==> config.mk <==
export PLATFORM = asap7
export DESIGN_NAME = serial_subtractor
export DESIGN_NICKNAME = d
export VERILOG_FILES = /design/src/rtl/serial_subtractor_pkg.sv /design/src/rtl/serial_subtractor_full_subtractor.sv /design/src/rtl/serial_subtractor.sv
export SDC_FILE = /design/constraint.sdc
export NUM_CORES = 1
export LEC_CHECK = 0
export ABC_AREA = 0
export BUFFER_PORTS_ARGS = -buffer_cell BUFx2_ASAP7_75t_R
export CORE_ASPECT_RATIO = 1.2
export CORE_UTILIZATION = 35
export CORNER = BC
export DETAILED_ROUTE_END_ITERATION = 8
export PLACE_DENSITY = 0.62
export SYNTH_ARGS = -nofsm -noshare
export SYNTH_HDL_FRONTEND = slang
export SYNTH_SLANG_ARGS = --single-unit
==> constraint.sdc <==
# times in ps, capacitances in fF
create_clock -name clk -period 220 [get_ports clk]
set_input_delay 22 -clock clk [delete_from_list [all_inputs] [get_ports clk]]
set_output_delay 22 -clock clk [all_outputs]
set_load 5 [all_outputs]
==> src/rtl/serial_subtractor_pkg.sv <==
// Shared definitions for the serial arithmetic blocks.
//   state_e    : control FSM states (IDLE -> RUN -> DONE -> IDLE)
//   cnt_width  : width of a bit counter that can hold 0..w
package serial_subtractor_pkg;

  typedef enum logic [1:0] {
    S_IDLE = 2'd0,
    S_RUN  = 2'd1,
    S_DONE = 2'd2
  } state_e;

  function automatic int unsigned cnt_width(input int unsigned w);
    return $clog2(w + 1);
  endfunction

endpackage

==> src/rtl/serial_subtractor_full_subtractor.sv <==
// Single-bit full subtractor built from gate primitives.
//   a, b  : minuend / subtrahend bits
//   bin   : borrow in
//   diff  : a ^ b ^ bin
//   bout  : (~a & b) | (~(a ^ b) & bin)
module full_subtractor (
  output logic diff,
  output logic bout,
  input  logic a,
  input  logic b,
  input  logic bin
);

  logic w_axb;
  logic w_na;
  logic w_nxb;
  logic w_t1;
  logic w_t2;

  xor g_x0 (w_axb, a, b);
  xor g_x1 (diff, w_axb, bin);
  not g_n0 (w_na, a);
  and g_a0 (w_t1, w_na, b);
  not g_n1 (w_nxb, w_axb);
  and g_a1 (w_t2, w_nxb, bin);
  or  g_o0 (bout, w_t1, w_t2);

endmodule

==> src/rtl/serial_subtractor.sv <==
// Bit-serial two's-complement subtractor: d = a - b - bin (mod 2^WIDTH),
// one bit per clock, LSB first, through a single full-subtractor cell.
//   clk, rst_n          : clock, asynchronous active-low reset
//   in_valid / in_ready : operand handshake (in_ready high only in IDLE)
//   a, b, bin           : minuend, subtrahend, borrow-in (sampled at handshake)
//   out_valid/out_ready : result handshake (out_valid high only in DONE)
//   d                   : difference
//   bout                : final borrow (unsigned a < b + bin)
//   ovf                 : signed overflow, (a[MSB]!=b[MSB]) & (d[MSB]!=a[MSB])
//   zero                : d == 0
module serial_subtractor
  import serial_subtractor_pkg::*;
#(
  parameter int unsigned WIDTH = 8
) (
  input  logic             clk,
  input  logic             rst_n,
  input  logic             in_valid,
  output logic             in_ready,
  input  logic [WIDTH-1:0] a,
  input  logic [WIDTH-1:0] b,
  input  logic             bin,
  output logic             out_valid,
  input  logic             out_ready,
  output logic [WIDTH-1:0] d,
  output logic             bout,
  output logic             ovf,
  output logic             zero
);

  localparam int unsigned CW = cnt_width(WIDTH);
  localparam logic [CW-1:0] LAST_BIT = CW'(WIDTH - 1);

  state_e           r_state;
  logic [CW-1:0]    r_cnt;
  logic [WIDTH-1:0] r_a;
  logic [WIDTH-1:0] r_b;
  logic             r_br;
  logic [WIDTH-1:0] r_d;
  logic             r_in_ready;
  logic             r_out_valid;
  logic             r_bout;
  logic             r_ovf;
  logic             r_zero;

  logic             w_diff;
  logic             w_bout;
  logic [WIDTH-1:0] w_d_next;

  full_subtractor u_fs (
    .diff (w_diff),
    .bout (w_bout),
    .a    (r_a[0]),
    .b    (r_b[0]),
    .bin  (r_br)
  );

  // Result fills from the MSB side so bit 0 lands at position 0 after WIDTH shifts.
  assign w_d_next = {w_diff, r_d[WIDTH-1:1]};

  always_ff @(posedge clk or negedge rst_n) begin
    if (!rst_n) begin
      r_state     <= S_IDLE;
      r_cnt       <= '0;
      r_a         <= '0;
      r_b         <= '0;
      r_br        <= 1'b0;
      r_d         <= '0;
      r_in_ready  <= 1'b1;
      r_out_valid <= 1'b0;
      r_bout      <= 1'b0;
      r_ovf       <= 1'b0;
      r_zero      <= 1'b0;
    end else begin
      case (r_state)
        S_IDLE: begin
          if (in_valid && r_in_ready) begin
            r_a        <= a;
            r_b        <= b;
            r_br       <= bin;
            r_cnt      <= '0;
            r_d        <= '0;
            r_bout     <= 1'b0;
            r_ovf      <= 1'b0;
            r_zero     <= 1'b0;
            r_in_ready <= 1'b0;
            r_state    <= S_RUN;
          end
        end
        S_RUN: begin
          r_a   <= r_a >> 1;
          r_b   <= r_b >> 1;
          r_br  <= w_bout;
          r_d   <= w_d_next;
          r_cnt <= r_cnt + 1'b1;
          if (r_cnt == LAST_BIT) begin
            // The last slice sees the operand MSBs, so overflow is taken here
            // rather than keeping separate copies of the latched sign bits.
            r_bout      <= w_bout;
            r_ovf       <= (r_a[0] ^ r_b[0]) & (w_diff ^ r_a[0]);
            r_zero      <= ~|w_d_next;
            r_out_valid <= 1'b1;
            r_state     <= S_DONE;
          end
        end
        S_DONE: begin
          if (r_out_valid && out_ready) begin
            r_out_valid <= 1'b0;
            r_in_ready  <= 1'b1;
            r_state     <= S_IDLE;
          end
        end
        default: begin
          r_out_valid <= 1'b0;
          r_in_ready  <= 1'b1;
          r_state     <= S_IDLE;
        end
      endcase
    end
  end

  assign in_ready  = r_in_ready;
  assign out_valid = r_out_valid;
  assign d         = r_d;
  assign bout      = r_bout;
  assign ovf       = r_ovf;
  assign zero      = r_zero;

endmodule

==> asap7_excerpts/config.mk <==
# Excerpt of asap7/config.mk
# A value set with ?= is a default, which the design's own settings replace.
export DONT_USE_CELLS          = *x1p*_ASAP7* *xp*_ASAP7*
export DONT_USE_CELLS          += SDF* ICG*
export MIN_ROUTING_LAYER       ?= M2
export MIN_CLK_ROUTING_LAYER   ?= M4
export MAX_ROUTING_LAYER       ?= M7
==> asap7_excerpts/tech.lef <==
# Excerpt of asap7/lef/asap7_tech_1x_201209.lef
LAYER M1
  TYPE ROUTING ;
  DIRECTION VERTICAL ;
  PITCH 0.036 ;
  WIDTH 0.018 ;
END M1
LAYER M2
  TYPE ROUTING ;
  DIRECTION HORIZONTAL ;
  WIDTH 0.018 ;
  PITCH 0.045 0.036 ;
END M2
LAYER M3
  TYPE ROUTING ;
  DIRECTION VERTICAL ;
  PITCH 0.036 ;
  WIDTH 0.018 ;
END M3
LAYER M4
  TYPE ROUTING ;
  DIRECTION HORIZONTAL ;
  PITCH 0.048 ;
  WIDTH 0.024 ;
END M4
LAYER M5
  TYPE ROUTING ;
  DIRECTION VERTICAL ;
  PITCH 0.048 ;
  WIDTH 0.024 ;
END M5
LAYER M6
  TYPE ROUTING ;
  DIRECTION HORIZONTAL ;
  PITCH 0.064 ;
  WIDTH 0.032 ;
END M6
LAYER M7
  TYPE ROUTING ;
  DIRECTION VERTICAL ;
  PITCH 0.064 ;
  WIDTH 0.032 ;
  TYPE ROUTING ;
  DIRECTION VERTICAL ;
END M7
# Excerpt of asap7/lef/asap7sc7p5t_28_R_1x_220121a.lef
SITE asap7sc7p5t
  CLASS CORE ;
  SIZE 0.054 BY 0.270 ;
END asap7sc7p5t
==> asap7_excerpts/setRC.tcl <==
# Excerpt of asap7/setRC.tcl
# kohm/um and fF/um, for estimates until the routed wires are extracted.
set_layer_rc -layer M2 -resistance 4.62311E-02 -capacitance 1.84542E-01
set_layer_rc -layer M3 -resistance 3.63251E-02 -capacitance 1.53955E-01
set_layer_rc -layer M4 -resistance 2.03083E-02 -capacitance 1.89434E-01
set_layer_rc -layer M5 -resistance 1.93005E-02 -capacitance 1.71593E-01
set_layer_rc -layer M6 -resistance 1.18619E-02 -capacitance 1.76146E-01
set_layer_rc -layer M7 -resistance 1.25311E-02 -capacitance 1.47030E-01
set_wire_rc -signal -resistance 3.23151E-02 -capacitance 1.73323E-01
set_wire_rc -clock -resistance 5.13971E-02 -capacitance 1.44549E-01
==> asap7_excerpts/cells.lib <==
/* Excerpt of the cell library that the flow read, with its values unchanged. Cells: for some kinds
   of gate, the type with the most total area after synthesis of run 1. It also covers part of the
   worst setup path after layout of run 1. Some of that path's arcs have their delay table, in full.
   Units and nominal conditions, the same in each file, are given once. Other cells, attributes and
   tables are omitted. */
/* asap7/lib/NLDM/asap7sc7p5t_AO_RVT_FF_nldm_211120.lib.gz */
library (asap7sc7p5t_AO_RVT_FF_nldm_211120) {
  delay_model : table_lookup;
  capacitive_load_unit (1,ff);
  leakage_power_unit : "1pW";
  time_unit : "1ps";
  voltage_unit : "1V";
  nom_temperature : 0;
  nom_voltage : 0.77;
  operating_conditions (PVT_0P77V_0C) {
    process : 1;
    temperature : 0;
    voltage : 0.77;
  }
  cell (AO21x1_ASAP7_75t_R) {
    area : 0.08748;
    leakage_power () {
      value : 82.0151;
    }
    pin (Y) {
      direction : output;
      function : "(A1 * A2) + (B)";
    }
    pin (A1) {
      direction : input;
      capacitance : 0.620008;
    }
    pin (A2) {
      direction : input;
      capacitance : 0.634173;
    }
    pin (B) {
      direction : input;
      capacitance : 0.634463;
    }
  }
}
/* asap7/lib/NLDM/asap7sc7p5t_INVBUF_RVT_FF_nldm_220122.lib.gz */
library (asap7sc7p5t_INVBUF_RVT_FF_nldm_211120) {
  cell (INVx1_ASAP7_75t_R) {
    area : 0.04374;
    leakage_power () {
      value : 32.6162;
    }
    pin (Y) {
      direction : output;
      function : "!A";
    }
    pin (A) {
      direction : input;
      capacitance : 0.683716;
    }
  }
}
/* asap7/lib/NLDM/asap7sc7p5t_OA_RVT_FF_nldm_211120.lib.gz */
library (asap7sc7p5t_OA_RVT_FF_nldm_211120) {
  cell (OA21x2_ASAP7_75t_R) {
    area : 0.10206;
    leakage_power () {
      value : 118.393;
    }
    pin (Y) {
      direction : output;
      function : "(A1 * B) + (A2 * B)";
    }
    pin (A1) {
      direction : input;
      capacitance : 0.618357;
    }
    pin (A2) {
      direction : input;
      capacitance : 0.64849;
    }
    pin (B) {
      direction : input;
      capacitance : 0.636321;
    }
  }
}
/* asap7/lib/NLDM/asap7sc7p5t_SIMPLE_RVT_FF_nldm_211120.lib.gz */
library (asap7sc7p5t_SIMPLE_RVT_FF_nldm_250407) {
  lu_table_template (delay_template_7x7) {
    variable_1 : input_net_transition;
    variable_2 : total_output_net_capacitance;
  }
  cell (AND4x1_ASAP7_75t_R) {
    area : 0.10206;
    pin (Y) {
      direction : output;
      function : "(A * B * C * D)";
      timing () {
        related_pin : "D";
        timing_sense : positive_unate;
        timing_type : combinational;
        cell_rise (delay_template_7x7) {
          index_1 ("5, 10, 20, 40, 80, 160, 320");
          index_2 ("0.72, 1.44, 2.88, 5.76, 11.52, 23.04, 46.08");
          values ( \
            "21.5407, 24.4278, 29.2699, 37.665, 53.196, 83.5155, 143.911", \
            "22.1376, 25.022, 29.858, 38.2563, 53.791, 84.1086, 144.489", \
            "23.1777, 26.0617, 30.894, 39.2961, 54.8279, 85.1505, 145.556", \
            "24.6138, 27.5692, 32.4811, 40.9674, 56.5559, 86.8762, 147.269", \
            "26.7493, 29.7651, 34.758, 43.3363, 59.0565, 89.5232, 149.919", \
            "29.9204, 33.1069, 38.3001, 47.0652, 62.9146, 93.4259, 153.977", \
            "34.1975, 37.717, 43.3561, 52.6223, 68.9572, 99.7136, 160.329" \
          );
        }
      }
    }
    pin (A) {
      direction : input;
      capacitance : 0.65759;
    }
    pin (B) {
      direction : input;
      capacitance : 0.613859;
    }
    pin (C) {
      direction : input;
      capacitance : 0.612111;
    }
    pin (D) {
      direction : input;
      capacitance : 0.630056;
    }
  }
  cell (FAx1_ASAP7_75t_R) {
    area : 0.20412;
    pin (CON) {
      direction : output;
      function : "(!A * !B) + (!A * !CI) + (!B * !CI)";
    }
    pin (SN) {
      direction : output;
      function : "(A * B * !CI) + (A * !B * CI) + (!A * B * CI) + (!A * !B * !CI)";
      timing () {
        related_pin : "A";
        timing_sense : non_unate;
        timing_type : combinational;
        cell_fall (delay_template_7x7) {
          index_1 ("5, 10, 20, 40, 80, 160, 320");
          index_2 ("0.72, 1.44, 2.88, 5.76, 11.52, 23.04, 46.08");
          values ( \
            "26.9074, 35.9573, 53.8866, 89.5446, 160.719, 303.03, 587.386", \
            "28.2328, 37.3191, 55.275, 90.941, 162.141, 304.508, 589.011", \
            "30.541, 39.719, 57.7367, 93.4378, 164.741, 307.017, 591.633", \
            "34.4299, 43.9708, 62.355, 98.2969, 169.592, 311.942, 596.311", \
            "40.7412, 51.1259, 70.4789, 107.418, 179.176, 321.575, 606.08", \
            "49.6909, 61.5897, 83.4369, 123.359, 197.517, 340.925, 625.303", \
            "63.1944, 77.2056, 102.421, 147.541, 228.737, 377.575, 664.641" \
          );
        }
      }
    }
    pin (A) {
      direction : input;
      capacitance : 2.04328;
    }
    pin (B) {
      direction : input;
      capacitance : 2.24198;
    }
    pin (CI) {
      direction : input;
      capacitance : 1.65129;
    }
  }
}
/* asap7/lib/NLDM/asap7sc7p5t_SEQ_RVT_FF_nldm_220123.lib */
library (asap7sc7p5t_SEQ_RVT_FF_nldm_220123) {
  cell (DFFASRHQNx1_ASAP7_75t_R) {
    area : 0.37908;
    leakage_power () {
      value : 190.671;
    }
    pin (QN) {
      direction : output;
      function : "IQN";
    }
    pin (CLK) {
      direction : input;
      capacitance : 0.503152;
    }
    pin (D) {
      direction : input;
      capacitance : 0.623429;
    }
    pin (RESETN) {
      direction : input;
      capacitance : 0.802909;
    }
    pin (SETN) {
      direction : input;
      capacitance : 1.16446;
    }
    ff (IQN,IQNN) {
      clear : "!SETN";
      clocked_on : "CLK";
      next_state : "!D";
      preset : "!RESETN";
    }
  }
}
# Yosys cells after proc, flatten, opt, wreduce, memory -nomap -nowiden
# Index checks and enable logic that the tools add are counted.
[word_totals]
ff_bits = 36
in_bits = 21
word_cells = 66
[op_classes]
addsub = 1
eq_ne = 6
n_mux = 26
bitwise = 11
n_reduce_logical = 11
[ops]
columns = ["cell", "n"]
rows = [
  ["case mux 8 bit (2 select lines)", 3],
  ["two-way mux 8 bit", 3],
  ["AND reduction 3 bit", 4],
  ["two-way mux 1 bit", 8],
  ["case mux 1 bit (2 select lines)", 4],
  ["case mux 4 bit (2 select lines)", 1],
  ["OR reduction 8 bit", 1],
  ["two-way mux 2 bit", 3],
  ["!= test 2 bit, second input constant", 3],
  ["case mux 1 bit (3 select lines)", 2],
  ["case mux 2 bit (3 select lines)", 1],
  ["adder 4 x 1 -> 4 bit, second input constant", 1],
  ["equality test 4 x 3 -> 1 bit, second input constant", 1],
  ["two-way mux 4 bit", 1],
  ["inverter 1 bit", 4],
  ["bitwise AND 1 bit", 3],
  ["XOR 1 bit", 3],
  ["equality test 2 x 1 -> 1 bit, second input constant", 1],
  ["equality test 2 bit, second input constant", 1],
  ["logical AND 1 bit", 2],
  ["zero test 2 bit", 1],
  ["AND reduction 2 bit", 1],
  ["nonzero test 2 bit", 1],
  ["zero test 1 bit", 1],
  ["OR 1 bit", 1],
]

# Longest topological paths before layout
# Gate-level depths: netlist of run 1.
[logic_depth]
ltp_word = 6
depth_mapped = 6

# Modules after synthesis
# A second synthesis of run 1 with hierarchy kept.
[unflattened]
hier_cells = 197
hier_area_um2 = 27.644
[modules_own_cells]
columns = ["module", "instances", "cells_per_inst", "area_per_inst_um2", "seq_area_each_um2"]
rows = [
  ["serial_subtractor", 1, 194, 27.294, 13.647],
  ["full_subtractor", 1, 3, 0.350, 0.000],
]

# Worst setup path before layout of run 1
# Ideal clock, no wire load.
[synth_path]
kind = "flip-flop to flip-flop"
from = "reg r_br"
to = "reg r_zero, in the netlist zero"
setup_time_ps = 14.7
arrival_time_ps = 157.5
required_ps = 205.3
slack_ps = 47.7
path_stages_with_launch = 7
n_path_buf = 0
synth_period_minus_slack_ps = 172.3
cell_sequence = "DFFASRHQNx1 > INVx1 > FAx1 > INVx1 > AND4x1 > AND3x1 > AO21x1"
[synth_between]
elab_chain_len = 5
[synth_lines]
columns = ["item", "line_no", "text"]
rows = [
  ["start, declared", "serial_subtractor.sv:38", "logic r_br;"],
  ["start signal, assigned", "serial_subtractor.sv:80", "r_br <= bin;"],
  ["start signal, assigned", "serial_subtractor.sv:93", "r_br <= w_bout;"],
  ["XOR 1 bit", "serial_subtractor_full_subtractor.sv:21", "xor g_x1 (diff, w_axb, bin);"],
  ["OR reduction 8 bit", "serial_subtractor.sv:101", "r_zero <= ~|w_d_next;"],
  ["zero test 1 bit", "serial_subtractor.sv:101", ""],
  ["two-way mux 1 bit", "serial_subtractor.sv:96", "if (r_cnt == LAST_BIT) begin"],
  ["case mux 1 bit (2 select lines)", "serial_subtractor.sv:75", "case (r_state)"],
  ["end signal, assigned", "serial_subtractor.sv:101", ""],
  ["end, declared", "serial_subtractor.sv:44", "logic r_zero;"],
]
# Every way passes these cells. The select of a mux whose other input is x is not followed.
# A chain may end at the register's enable or synchronous reset.

# Worst setup path in the final report of run 1
# Same ends and word-level chain as after synthesis.

# Use of the excerpt's cells after synthesis of run 1
[synth_cell_usage]
columns = ["lib_cell", "n", "area_um2"]
rows = [
  ["DFFASRHQNx1", 36, 13.647],
  ["AO21x1", 38, 3.324],
  ["OA21x2", 18, 1.837],
  ["INVx1", 35, 1.531],
  ["AND4x1", 4, 0.408],
  ["FAx1", 1, 0.204],
  ["types not in the excerpt (22)", 69, 6.794],
  ["all cells", 201, 27.746],
]

# Cell delays on the worst setup path of the routed design of run 1
# Loads are pin plus wire capacitance. Wire resistance can move a delay away from a plain table lookup.
[layout_path_start]
kind = "flip-flop to flip-flop"
launch_clock_arrival_ps = 37.9
[layout_arcs]
columns = ["lib_cell", "arc", "edges", "input_wire_delay_ps", "input_transition_ps", "fanout", "load_cap_fF", "arc_delay_ps"]
rows = [
  ["DFFASRHQNx1", "CLK->QN", "rise->fall", 0.0, 24.4, 2, 1.53, 46.0],
  ["INVx1", "A->Y", "fall->rise", 0.1, 19.7, 4, 5.00, 21.3],
  ["FAx1", "A->SN", "rise->fall", 0.5, 34.0, 2, 1.85, 47.7],
  ["INVx1", "A->Y", "fall->rise", 0.2, 41.6, 1, 0.69, 11.5],
  ["AND4x1", "D->Y", "rise->rise", 0.1, 13.5, 1, 0.71, 22.4],
  ["AND3x1", "B->Y", "rise->rise", 0.1, 10.2, 1, 0.83, 18.1],
  ["AO21x1", "A2->Y", "rise->rise", 0.1, 9.7, 1, 0.67, 13.5],
]
[layout_capture]
arrival_time_ps = 219.6
required_ps = 245.0
slack_ps = 25.4

==> flow_summary.yaml, run 1 <==
pwr:
  p_int_uw: 780
  powerDensity_nw_per_um2: 38000
  combPwrFrac: 0.541
  vdd_ir_drop_max_v: 0.00616
  seq_power_share: 0.349
  cellLeakagePower_nw: 15.1
  netSwitchingFraction: 0.397
  pwr-share-clk: 0.110
  p_switching_uw: 513
  finalPower_mw: 1.29
synth:
  synth.distinct_cells: 28
  seq_area_frac_synth: 0.492
  synth_compound_area_frac: 0.267
  synth_xor_area_frac: 0
  yosysWarnings: 1
  synth.largest_area_cell: "DFFASRHQNx1"
  synthTopCellsByArea: "DFFASRHQNx1 49%, AO21x1 12%, OA21x2 6.6%"
  synth_area_per_cell_sq_um: 0.138
  yosys.area_share.simple: 0.124
  synth_comb_area_leader: "compound AO/OA/AOI/OAI gates"
  yosys.area_share.adder: 0.0121
  ys_ff_latch: 36
  synth_cells: 201
  syn_area_sq_um: 27.7
  synth_top_area_frac: 0.492
layout:
  insertedDiodeCount: 0
  nets: 293
  fillers: 443
  layout_commonest_cell: "BUFx2"
  fin_area_sq_um: 34.1
  layout_common_cells: "43 x BUFx2, 38 x AO21x1, 36 x DFFASRHQNx1, 36 x TIEHIx1, 35 x INVx1"
  syn_to_final_growth_pct: 22.8
  layout-drive-gt1-share: 0.305
worst_setup_path:
  crit_path_cell_trace: "INVx1 -> FAx1 -> INVx1 -> AND4x1 -> AND3x1 -> AO21x1"
  cp_top_family: "adder cells"
  arrival_ps: 220
  cp_slowest_stage_delay_ps: 48
  cp_data_required_time_ps: 245
  cp_num_buf_inv: 2
  critPathSlowestCell: "FAx1"
  start_kind: "flip-flop"
  path_max_fanout: 4
  critPathMostFrequentCell: "INVx1"
  crit_type: "flip-flop to flip-flop"
  cp-end-kind: "flip-flop"
routing:
  via_count: 2084
  wire_per_inst_um: 1.65
  detail-route-antenna-nets: 0
  wl_m4_um: 49
  firstDrtPassIters: 4
  wl_m2_um: 215
  wl_m3_um: 281
  drt_iter0_markers: 80
  drcViolationCount: 0
  viasPerCell: 6.09
  drt-total-wl_um: 564
floorplan:
  rows: 35
  io_pins: 34
  core-area_sq_um: 76.5
  die_x_um: 10.1
  die_height_um: 11.8
  start_util: 0.362
  dieArea_sq_um: 119
clock_tree:
  clockBufferDepth: 2
  numCtsBuffers: 5
  cts-root-buf: "BUFx2"
  cts.clk_slew.worst_paths_ps: 24
  insertion_delay_ps: 38
  cts.sinks: 36
  cts_setup_buffers: 0
  cts_max_level: 2
  cts_resized: 0
  cts_tree: "built"
global_route:
  grt_pass1_wl_um: 913
  grt_max_degree: 27
  grt_pass1_vias: 1994
  grt_util_all_layers: 0.0601
  overflow: 0
sta:
  finalHoldViolations: 0
  setup_viol: 0
  fin_tns_setup_ps: 0
  fin_skew_ps: 3.50
  finalCritPeriodShare: 0.885
  min_period_ps: 195
  worstMarginPinSlew_ps: 89.6
  drv_slew: 0
  relSlewSlack: 0.720
  rsz0062_at_grt: "no"
  clock.fmax_mhz: 5140
placed_design:
  dpl.hpwl_um: 406
  placed_area_sq_um: 33.2
  gp_congestion: 0.522
  port_buffers: 33
min_path:
  hold_path_class: "primary input to async pin"
outcome:
  status: "completed"
run:
  drv_cap: 0
-- cell type report --
cell class / count / area [sq um] / area share
well taps: 70 / 2.04 / 0.0599
inverters: 37 / 1.66 / 0.0488
clock buffers: 8 / 0.685 / 0.0201
repair buffers: 42 / 3.27 / 0.0959
flip-flops and latches: 36 / 13.6 / 0.401
multi-input cells: 113 / 11.2 / 0.328
tie cells: 36 / 1.57 / 0.0462
-- state kept, by name, indices dropped and copies added (netlist names) --
register	cells
bout	1
r_br	1
ovf	1
in_ready	1
r_a	8
zero	1
out_valid	1
r_b	8
r_state	2
r_cnt	4
d	8
-- synth_stat cells --
library cell / count
AO32x1: 6
BUFx3: 3
NAND2x1: 4
AND4x1: 4
AO32x2: 4
FAx1: 1
INVx2: 1
AO21x1: 38
OR3x1: 2
AND3x1: 17
OA21x2: 18
OAI21x1: 1
BUFx2: 9
OR2x2: 1
AND2x2: 2
OA211x2: 4
DFFASRHQNx1: 36
MAJx2: 1
TIEHIx1: 1
NOR2x1: 4
NOR3x1: 1
INVx3: 1
BUFx6f: 2
AO221x1: 1
OR4x1: 1
INVx1: 35
OAI22x1: 2
NAND2x2: 1
-- worst register-to-register path: stages (launching register included) --
cell	delay, ps
DFFASRHQNx1	46
INVx1	21
FAx1	48
INVx1	12
AND4x1	22
AND3x1	18
AO21x1	14
-- power by group through the flow --
stage	sequential, mW	clock, mW	combinational (mW)
final	0.451	0.142	0.700
after global routing	0.457	0.153	0.730
after CTS	0.451	0.144	0.701
after detailed placement	0.459	0	0.696
after global placement	0.458	0	0.693
after floorplan	0.443	0	0.624
-- cells by family after synthesis --
logic type	Yosys count
compound gates	74
buf+inv	51
simple gates	37
flops	36
fa+ha+maj	2
other cells	1
-- metrics by stage --
step	worst slack, ps	util	hold slack (ps)	cells
6_report	25.4	0.445	4.35	342
5_1_grt	20.3	0.445	3.12	342
3_5_place_dp	31.9	0.433	37.6	331
3_3_place_gp	32.7	0.433	37.4	331
2_1_floorplan	47.7	-	-3.79	236
4_1_cts	27.5	0.445	5.29	342
-- timing repair --
item                                    in CTS  in global routing
hold buffers                                 3                  0
endpoints found under the hold margin       26                  0
endpoints found under the setup margin       0                  0
-- final timing paths --
check / from / end / slack (ps) / depth (start not counted)
max: r_br / zero / 25 / 6
min reg2reg: ovf / ovf / 39 / 1
max reg2reg: r_br / zero / 25 / 6
min: rst_n / r_a[0] / 4 / 2
max in group asynchronous: rst_n / r_b[7] / 160 / 3
min in group clk: a[4] / r_a[4] / 8 / 3
-- layer usage --
metal	global-route usage	up-vias	share of wire
M7	0	-	0
M6	0	0	0
M5	0.0153	0	0.030
M4	0.0258	19	0.087
M3	0.122	120	0.50
M2	0.131	1160	0.38
M1	-	785	-
No activity file was read; power rests on OpenSTA's default activity.
==> run 2, diff against run 1 <==
Settings changed: BUFFER_PORTS_ARGS -buffer_cell BUFx2_ASAP7_75t_R to unset, DONT_BUFFER_PORTS set to 1, PLACE_DENSITY 0.62 to 0.58.
==> flow_summary.yaml, run 2 (synthesis gave the netlist of run 1 again) <==
worst_setup_path:
  start_kind: "flip-flop"
  cp-end-kind: "flip-flop"
  cp_slowest_stage_delay_ps: 60
  critPathSlowestCell: "DFFASRHQNx1"
  cp_num_buf_inv: 2
  path_depth: 5
  reg2regPathDepth: 5
  crit_type: "flip-flop to flip-flop"
  arrival_ps: 233
  crit_path_cell_trace: "INVx3 -> AO21x1 -> NAND2x2 -> AO32x2 -> BUFx2"
  cp_top_family: "compound AO/OA/AOI/OAI gates"
  cp_data_required_time_ps: 246
  path_max_fanout: 26
layout:
  multiInputGateArea_sq_um: 11.2
  fillers: 416
  ff_latch_area_sq_um: 13.6
  insertedDiodeCount: 0
  nets: 277
  layout-drive-gt1-share: 0.262
  stdcell_count: 326
  layout_common_cells: "38 x AO21x1, 36 x DFFASRHQNx1, 36 x TIEHIx1"
  syn_to_final_growth_pct: 19.2
  layout_commonest_cell: "AO21x1"
  utilization: 0.432
clock_tree:
  cts_resized: 0
  cts_tree: "built"
  cts.clk_slew.worst_paths_ps: 24
  cts-root-buf: "BUFx2"
  holdBufCountCts: 20
  numCtsBuffers: 5
  insertion_delay_ps: 38
  cts_setup_buffers: 0
  cts.sinks: 36
  cts_max_level: 2
  clockBufferDepth: 2
sta:
  setup_viol: 0
  finalCritPeriodShare: 0.941
  fin_tns_setup_ps: 0
  clock.fmax_mhz: 4830
  min_period_ps: 207
  relSlewSlack: 0.602
  rsz0062_at_grt: "no"
  finalHoldViolations: 0
  setup_slack_ps: 12.9
  fin_skew_ps: 3.35
  worstMarginPinSlew_ps: 127
  drv_slew: 0
global_route:
  overflow: 0
  grt_max_degree: 37
  grt_util_all_layers: 0.0589
  grt_pass1_vias: 1789
  grt_pass1_wl_um: 884
pwr:
  powerDensity_nw_per_um2: 39200
  vdd_ir_drop_max_v: 0.00695
  cellLeakagePower_nw: 14.4
routing:
  drt-total-wl_um: 554
  detail-route-antenna-nets: 0
  drt_iter0_markers: 63
  firstDrtPassIters: 3
  drcViolationCount: 0
  wire_per_inst_um: 1.70
  via_count: 2007
  viasPerCell: 6.16
floorplan:
  io_pins: 34
  core-area_sq_um: 76.5
  dieArea_sq_um: 119
  die_x_um: 10.1
  die_height_um: 11.8
  rows: 35
  start_util: 0.362
min_path:
  hold_depth: 3
  hold_path_class: "primary input to flip-flop"
placed_design:
  gp_congestion: 0.512
  pre_cts_ws_ps: 28.2
  placedCellCount: 297
  dpl.hpwl_um: 389
  port_buffers: 0
outcome:
  status: "completed"
run:
  drv_cap: 0
[run 2: changes by cell type in the layout (fill, tap and decap cells not counted), sizes merged]
cell | previous run | this run
BUF | 50 | 34
[run 2: power breakdown]
| group | total [mW] | switching [mW] | internal [mW] |
|---|---|---|---|
| sequential | 0.452 | 0.0706 | 0.382 |
| clock | 0.196 | 0.0837 | 0.112 |
| combinational | 0.650 | 0.347 | 0.304 |
[run 2: final timing paths]
kind | startpoint | to | slack [ps]
worst min register to register | ovf | ovf | 39
worst max register to register | r_state[0] | r_a[7] | 13
worst max-delay path | r_state[0] | r_a[7] | 13
max in group asynchronous | rst_n | in_ready | 153
worst min-delay path | out_ready | out_valid | 3
min in group asynchronous | rst_n | r_b[3] | 8
[run 2: final cells by class]
cell class	count	area share
clock buffer	8	0.0304
timing repair buffer	26	0.0595
inverter	37	0.0502
sequential	36	0.413
tie	36	0.0476
multi-input combinational	113	0.338
tap	70	0.0617
[run 2: worst min-delay path: cells and delay by family]
family	cells	cell delay, ps
buf+inv	1	4
compound gates	2	28
[run 2: layer usage]
metal / vias to the layer above / GRT usage / wire (um)
M6: 0 / 0 / 0
M7: - / 0 / 0
M2: 1133 / 0.132 / 211
M1: 753 / - / -
M3: 100 / 0.114 / 268
M5: 0 / 0.0153 / 18
M4: 21 / 0.0286 / 55
[run 2: metrics by stage]
stage	instance area (sq um)	hold WS, ps	total power [mW]
2_1_floorplan	29.3	-3.79	1.07
3_3_place_gp	30.5	6.12	1.09
3_5_place_dp	30.5	6.32	1.10
4_1_cts	33.0	1.82	1.31
5_1_grt	33.1	2.25	1.35
6_report	33.1	2.85	1.30
==> run 3, diff against run 2 <==
Settings changed: SYNTH_HIERARCHICAL set to 1, SYNTH_MINIMUM_KEEP_SIZE set to 0.
==> flow_summary.yaml, run 3 <==
floorplan:
  rows: 35
  core-area_sq_um: 76.0
  dieArea_sq_um: 119
  start_util: 0.364
  io_pins: 34
  die_height_um: 11.7
  die_x_um: 10.1
pwr:
  powerDensity_nw_per_um2: 37100
  p_int_uw: 720
  netSwitchingFraction: 0.408
  finalPower_mw: 1.22
  seq_power_share: 0.360
  pwr-share-clk: 0.119
  cellLeakagePower_nw: 13.6
  vdd_ir_drop_max_v: 0.00568
  combPwrFrac: 0.521
  p_switching_uw: 496
sta:
  worstMarginPinSlew_ps: 126
  drv_slew: 0
  finalCritPeriodShare: 0.878
  relSlewSlack: 0.608
  finalHoldViolations: 6
  hold_ws_ps: -1.22
  fin_tns_setup_ps: 0
  rsz0062_at_grt: "no"
  clock.fmax_mhz: 5180
  fin_skew_ps: 3.26
  setup_viol: 0
  min_period_ps: 193
routing:
  wl_m4_um: 49
  drt-total-wl_um: 562
  wl_m2_um: 217
  detail-route-antenna-nets: 0
  wire_per_inst_um: 1.75
  wl_m3_um: 271
  firstDrtPassIters: 2
  via_count: 1961
  drt_iter0_markers: 52
  viasPerCell: 6.11
  drcViolationCount: 0
synth:
  async_flop_share: 1.00
  synthTopCellsByArea: "DFFASRHQNx1 49%, AO21x1 9.5%, AND3x1 5.7%"
  syn_area_sq_um: 27.6
  seq_area_frac_synth: 0.494
  ys.flop_type: "DFFASRHQNx1"
  ys_ff_latch: 36
  synth_cells: 197
  yosysWarnings: 33
  synth.most_common_cell: "DFFASRHQNx1"
  synth.largest_area_cell: "DFFASRHQNx1"
  synth_area_per_cell_sq_um: 0.140
  synth_top_area_frac: 0.494
  synth_commonest_cells: "36 x DFFASRHQNx1, 35 x INVx1, 30 x AO21x1"
  synth.distinct_cells: 31
global_route:
  overflow: 0
  gr-usage-m4: 0.0217
  grt_pass1_vias: 1839
  grt_util_all_layers: 0.0605
  grt_pass1_wl_um: 899
  grt_use_m2: 0.136
  grt_max_degree: 38
  m3_usage: 0.118
  top_usage_layer: "M2"
layout:
  nets: 273
  syn_to_final_growth_pct: 18.4
  stdcell_count: 321
  layout-drive-gt1-share: 0.227
  layout_common_cells: "36 x DFFASRHQNx1, 36 x TIEHIx1, 35 x INVx1"
  insertedDiodeCount: 0
  fin_area_sq_um: 32.7
placed_design:
  gp_congestion: 0.500
  dpl.hpwl_um: 393
  port_buffers: 0
  placed_area_sq_um: 30.6
  placedCellCount: 294
worst_setup_path:
  start_kind: "flip-flop"
  cp_data_required_time_ps: 245
  arrival_ps: 218
  cp-end-kind: "flip-flop"
  path_max_fanout: 28
  crit_type: "flip-flop to flip-flop"
  reg2regPathDepth: 5
outcome:
  violations: "hold timing"
  status: "complete, but fails checks"
clock_tree:
  cts.sinks: 36
  clockBufferDepth: 2
  cts-root-buf: "BUFx2"
  cts_max_level: 2
  insertion_delay_ps: 38
  cts.clk_slew.worst_paths_ps: 24
  numCtsBuffers: 5
  cts_tree: "built"
  cts_resized: 0
min_path:
  hold_path_class: "primary input to async pin"
run:
  drv_cap: 0
## run 3: cell types whose count changed after synthesis, sizes merged, moves of 3 or more
cell and delta:
AND5 +4, OAI21 +3, OA21 -4, AO21 -7
## run 3: final cells by class
class                           count  area (sq um)
Clock buffer                        7         0.671
Sequential cell                    36          13.6
Tie cell                           36          1.57
Timing Repair Buffer               25          1.90
Multi-Input combinational cell    108          11.1
Fill cell                         400          43.3
Tap cell                           70          2.04
Inverter                           39          1.81
## run 3: per-layer routing
metal | vias up | part of all wire
M6 | 0 | 0
M5 | 0 | 0.041
M2 | 1081 | 0.39
M4 | 27 | 0.087
M1 | 747 | -
M3 | 106 | 0.48
M7 | - | 0
## run 3: worst paths after layout
| check | from | to | slack, ps |
|---|---|---|---|
| worst max-delay path | r_state[0] | r_a[7] | 27 |
| worst min-delay path | rst_n | d[5] | -1 |
| worst max register to register | r_state[0] | r_a[7] | 27 |
| worst min register to register | r_a[6] | r_a[6] | 39 |
| max in group asynchronous | rst_n | in_ready | 176 |
| min in group clk | a[6] | r_a[6] | 3 |
## run 3: stage by stage
step | setup WS, ps | utilization | hold slack (ps)
5_1_grt | 18.5 | 0.430 | 1.16
3_5_place_dp | 33.8 | 0.402 | 5.81
3_3_place_gp | 37.2 | 0.402 | 6.00
6_report | 26.8 | 0.430 | -1.22
2_1_floorplan | 45.6 | - | -3.79
4_1_cts | 25.9 | 0.430 | 2.23
## run 3: critical path, cell delays in order (launching register included)
cell,delay [ps]
DFFASRHQNx1,51
INVx3,18
AO21x2,30
NAND2x2,37
AO22x1,29
BUFx2,13
## run 3: cell families after synthesis
family,after synthesis,synth area share
and+or+nand+nor,40,0.145
other,1,0.00158
buffers and inverters,52,0.103
adders and majority gates,1,0.00738
DFF,36,0.494
AOI/OAI and AO/OA,67,0.249
## run 3: what timing repair did
| action | in CTS | in global routing |
|---|---|---|
| setup buffers | 0 | 0 |
| hold buffers | 20 | 0 |
| setup endpoints to repair | 0 | 0 |
| hold endpoints to repair | 53 | 0 |
## run 3: power groups by stage
stage | Combinational (mW) | Sequential [mW] | Clock [mW]
after floorplan | 0.593 | 0.433 | 0
after global placement | 0.620 | 0.444 | 0
after detailed placement | 0.625 | 0.445 | 0
after CTS | 0.638 | 0.438 | 0.148
after global routing | 0.664 | 0.444 | 0.154
final | 0.634 | 0.437 | 0.145
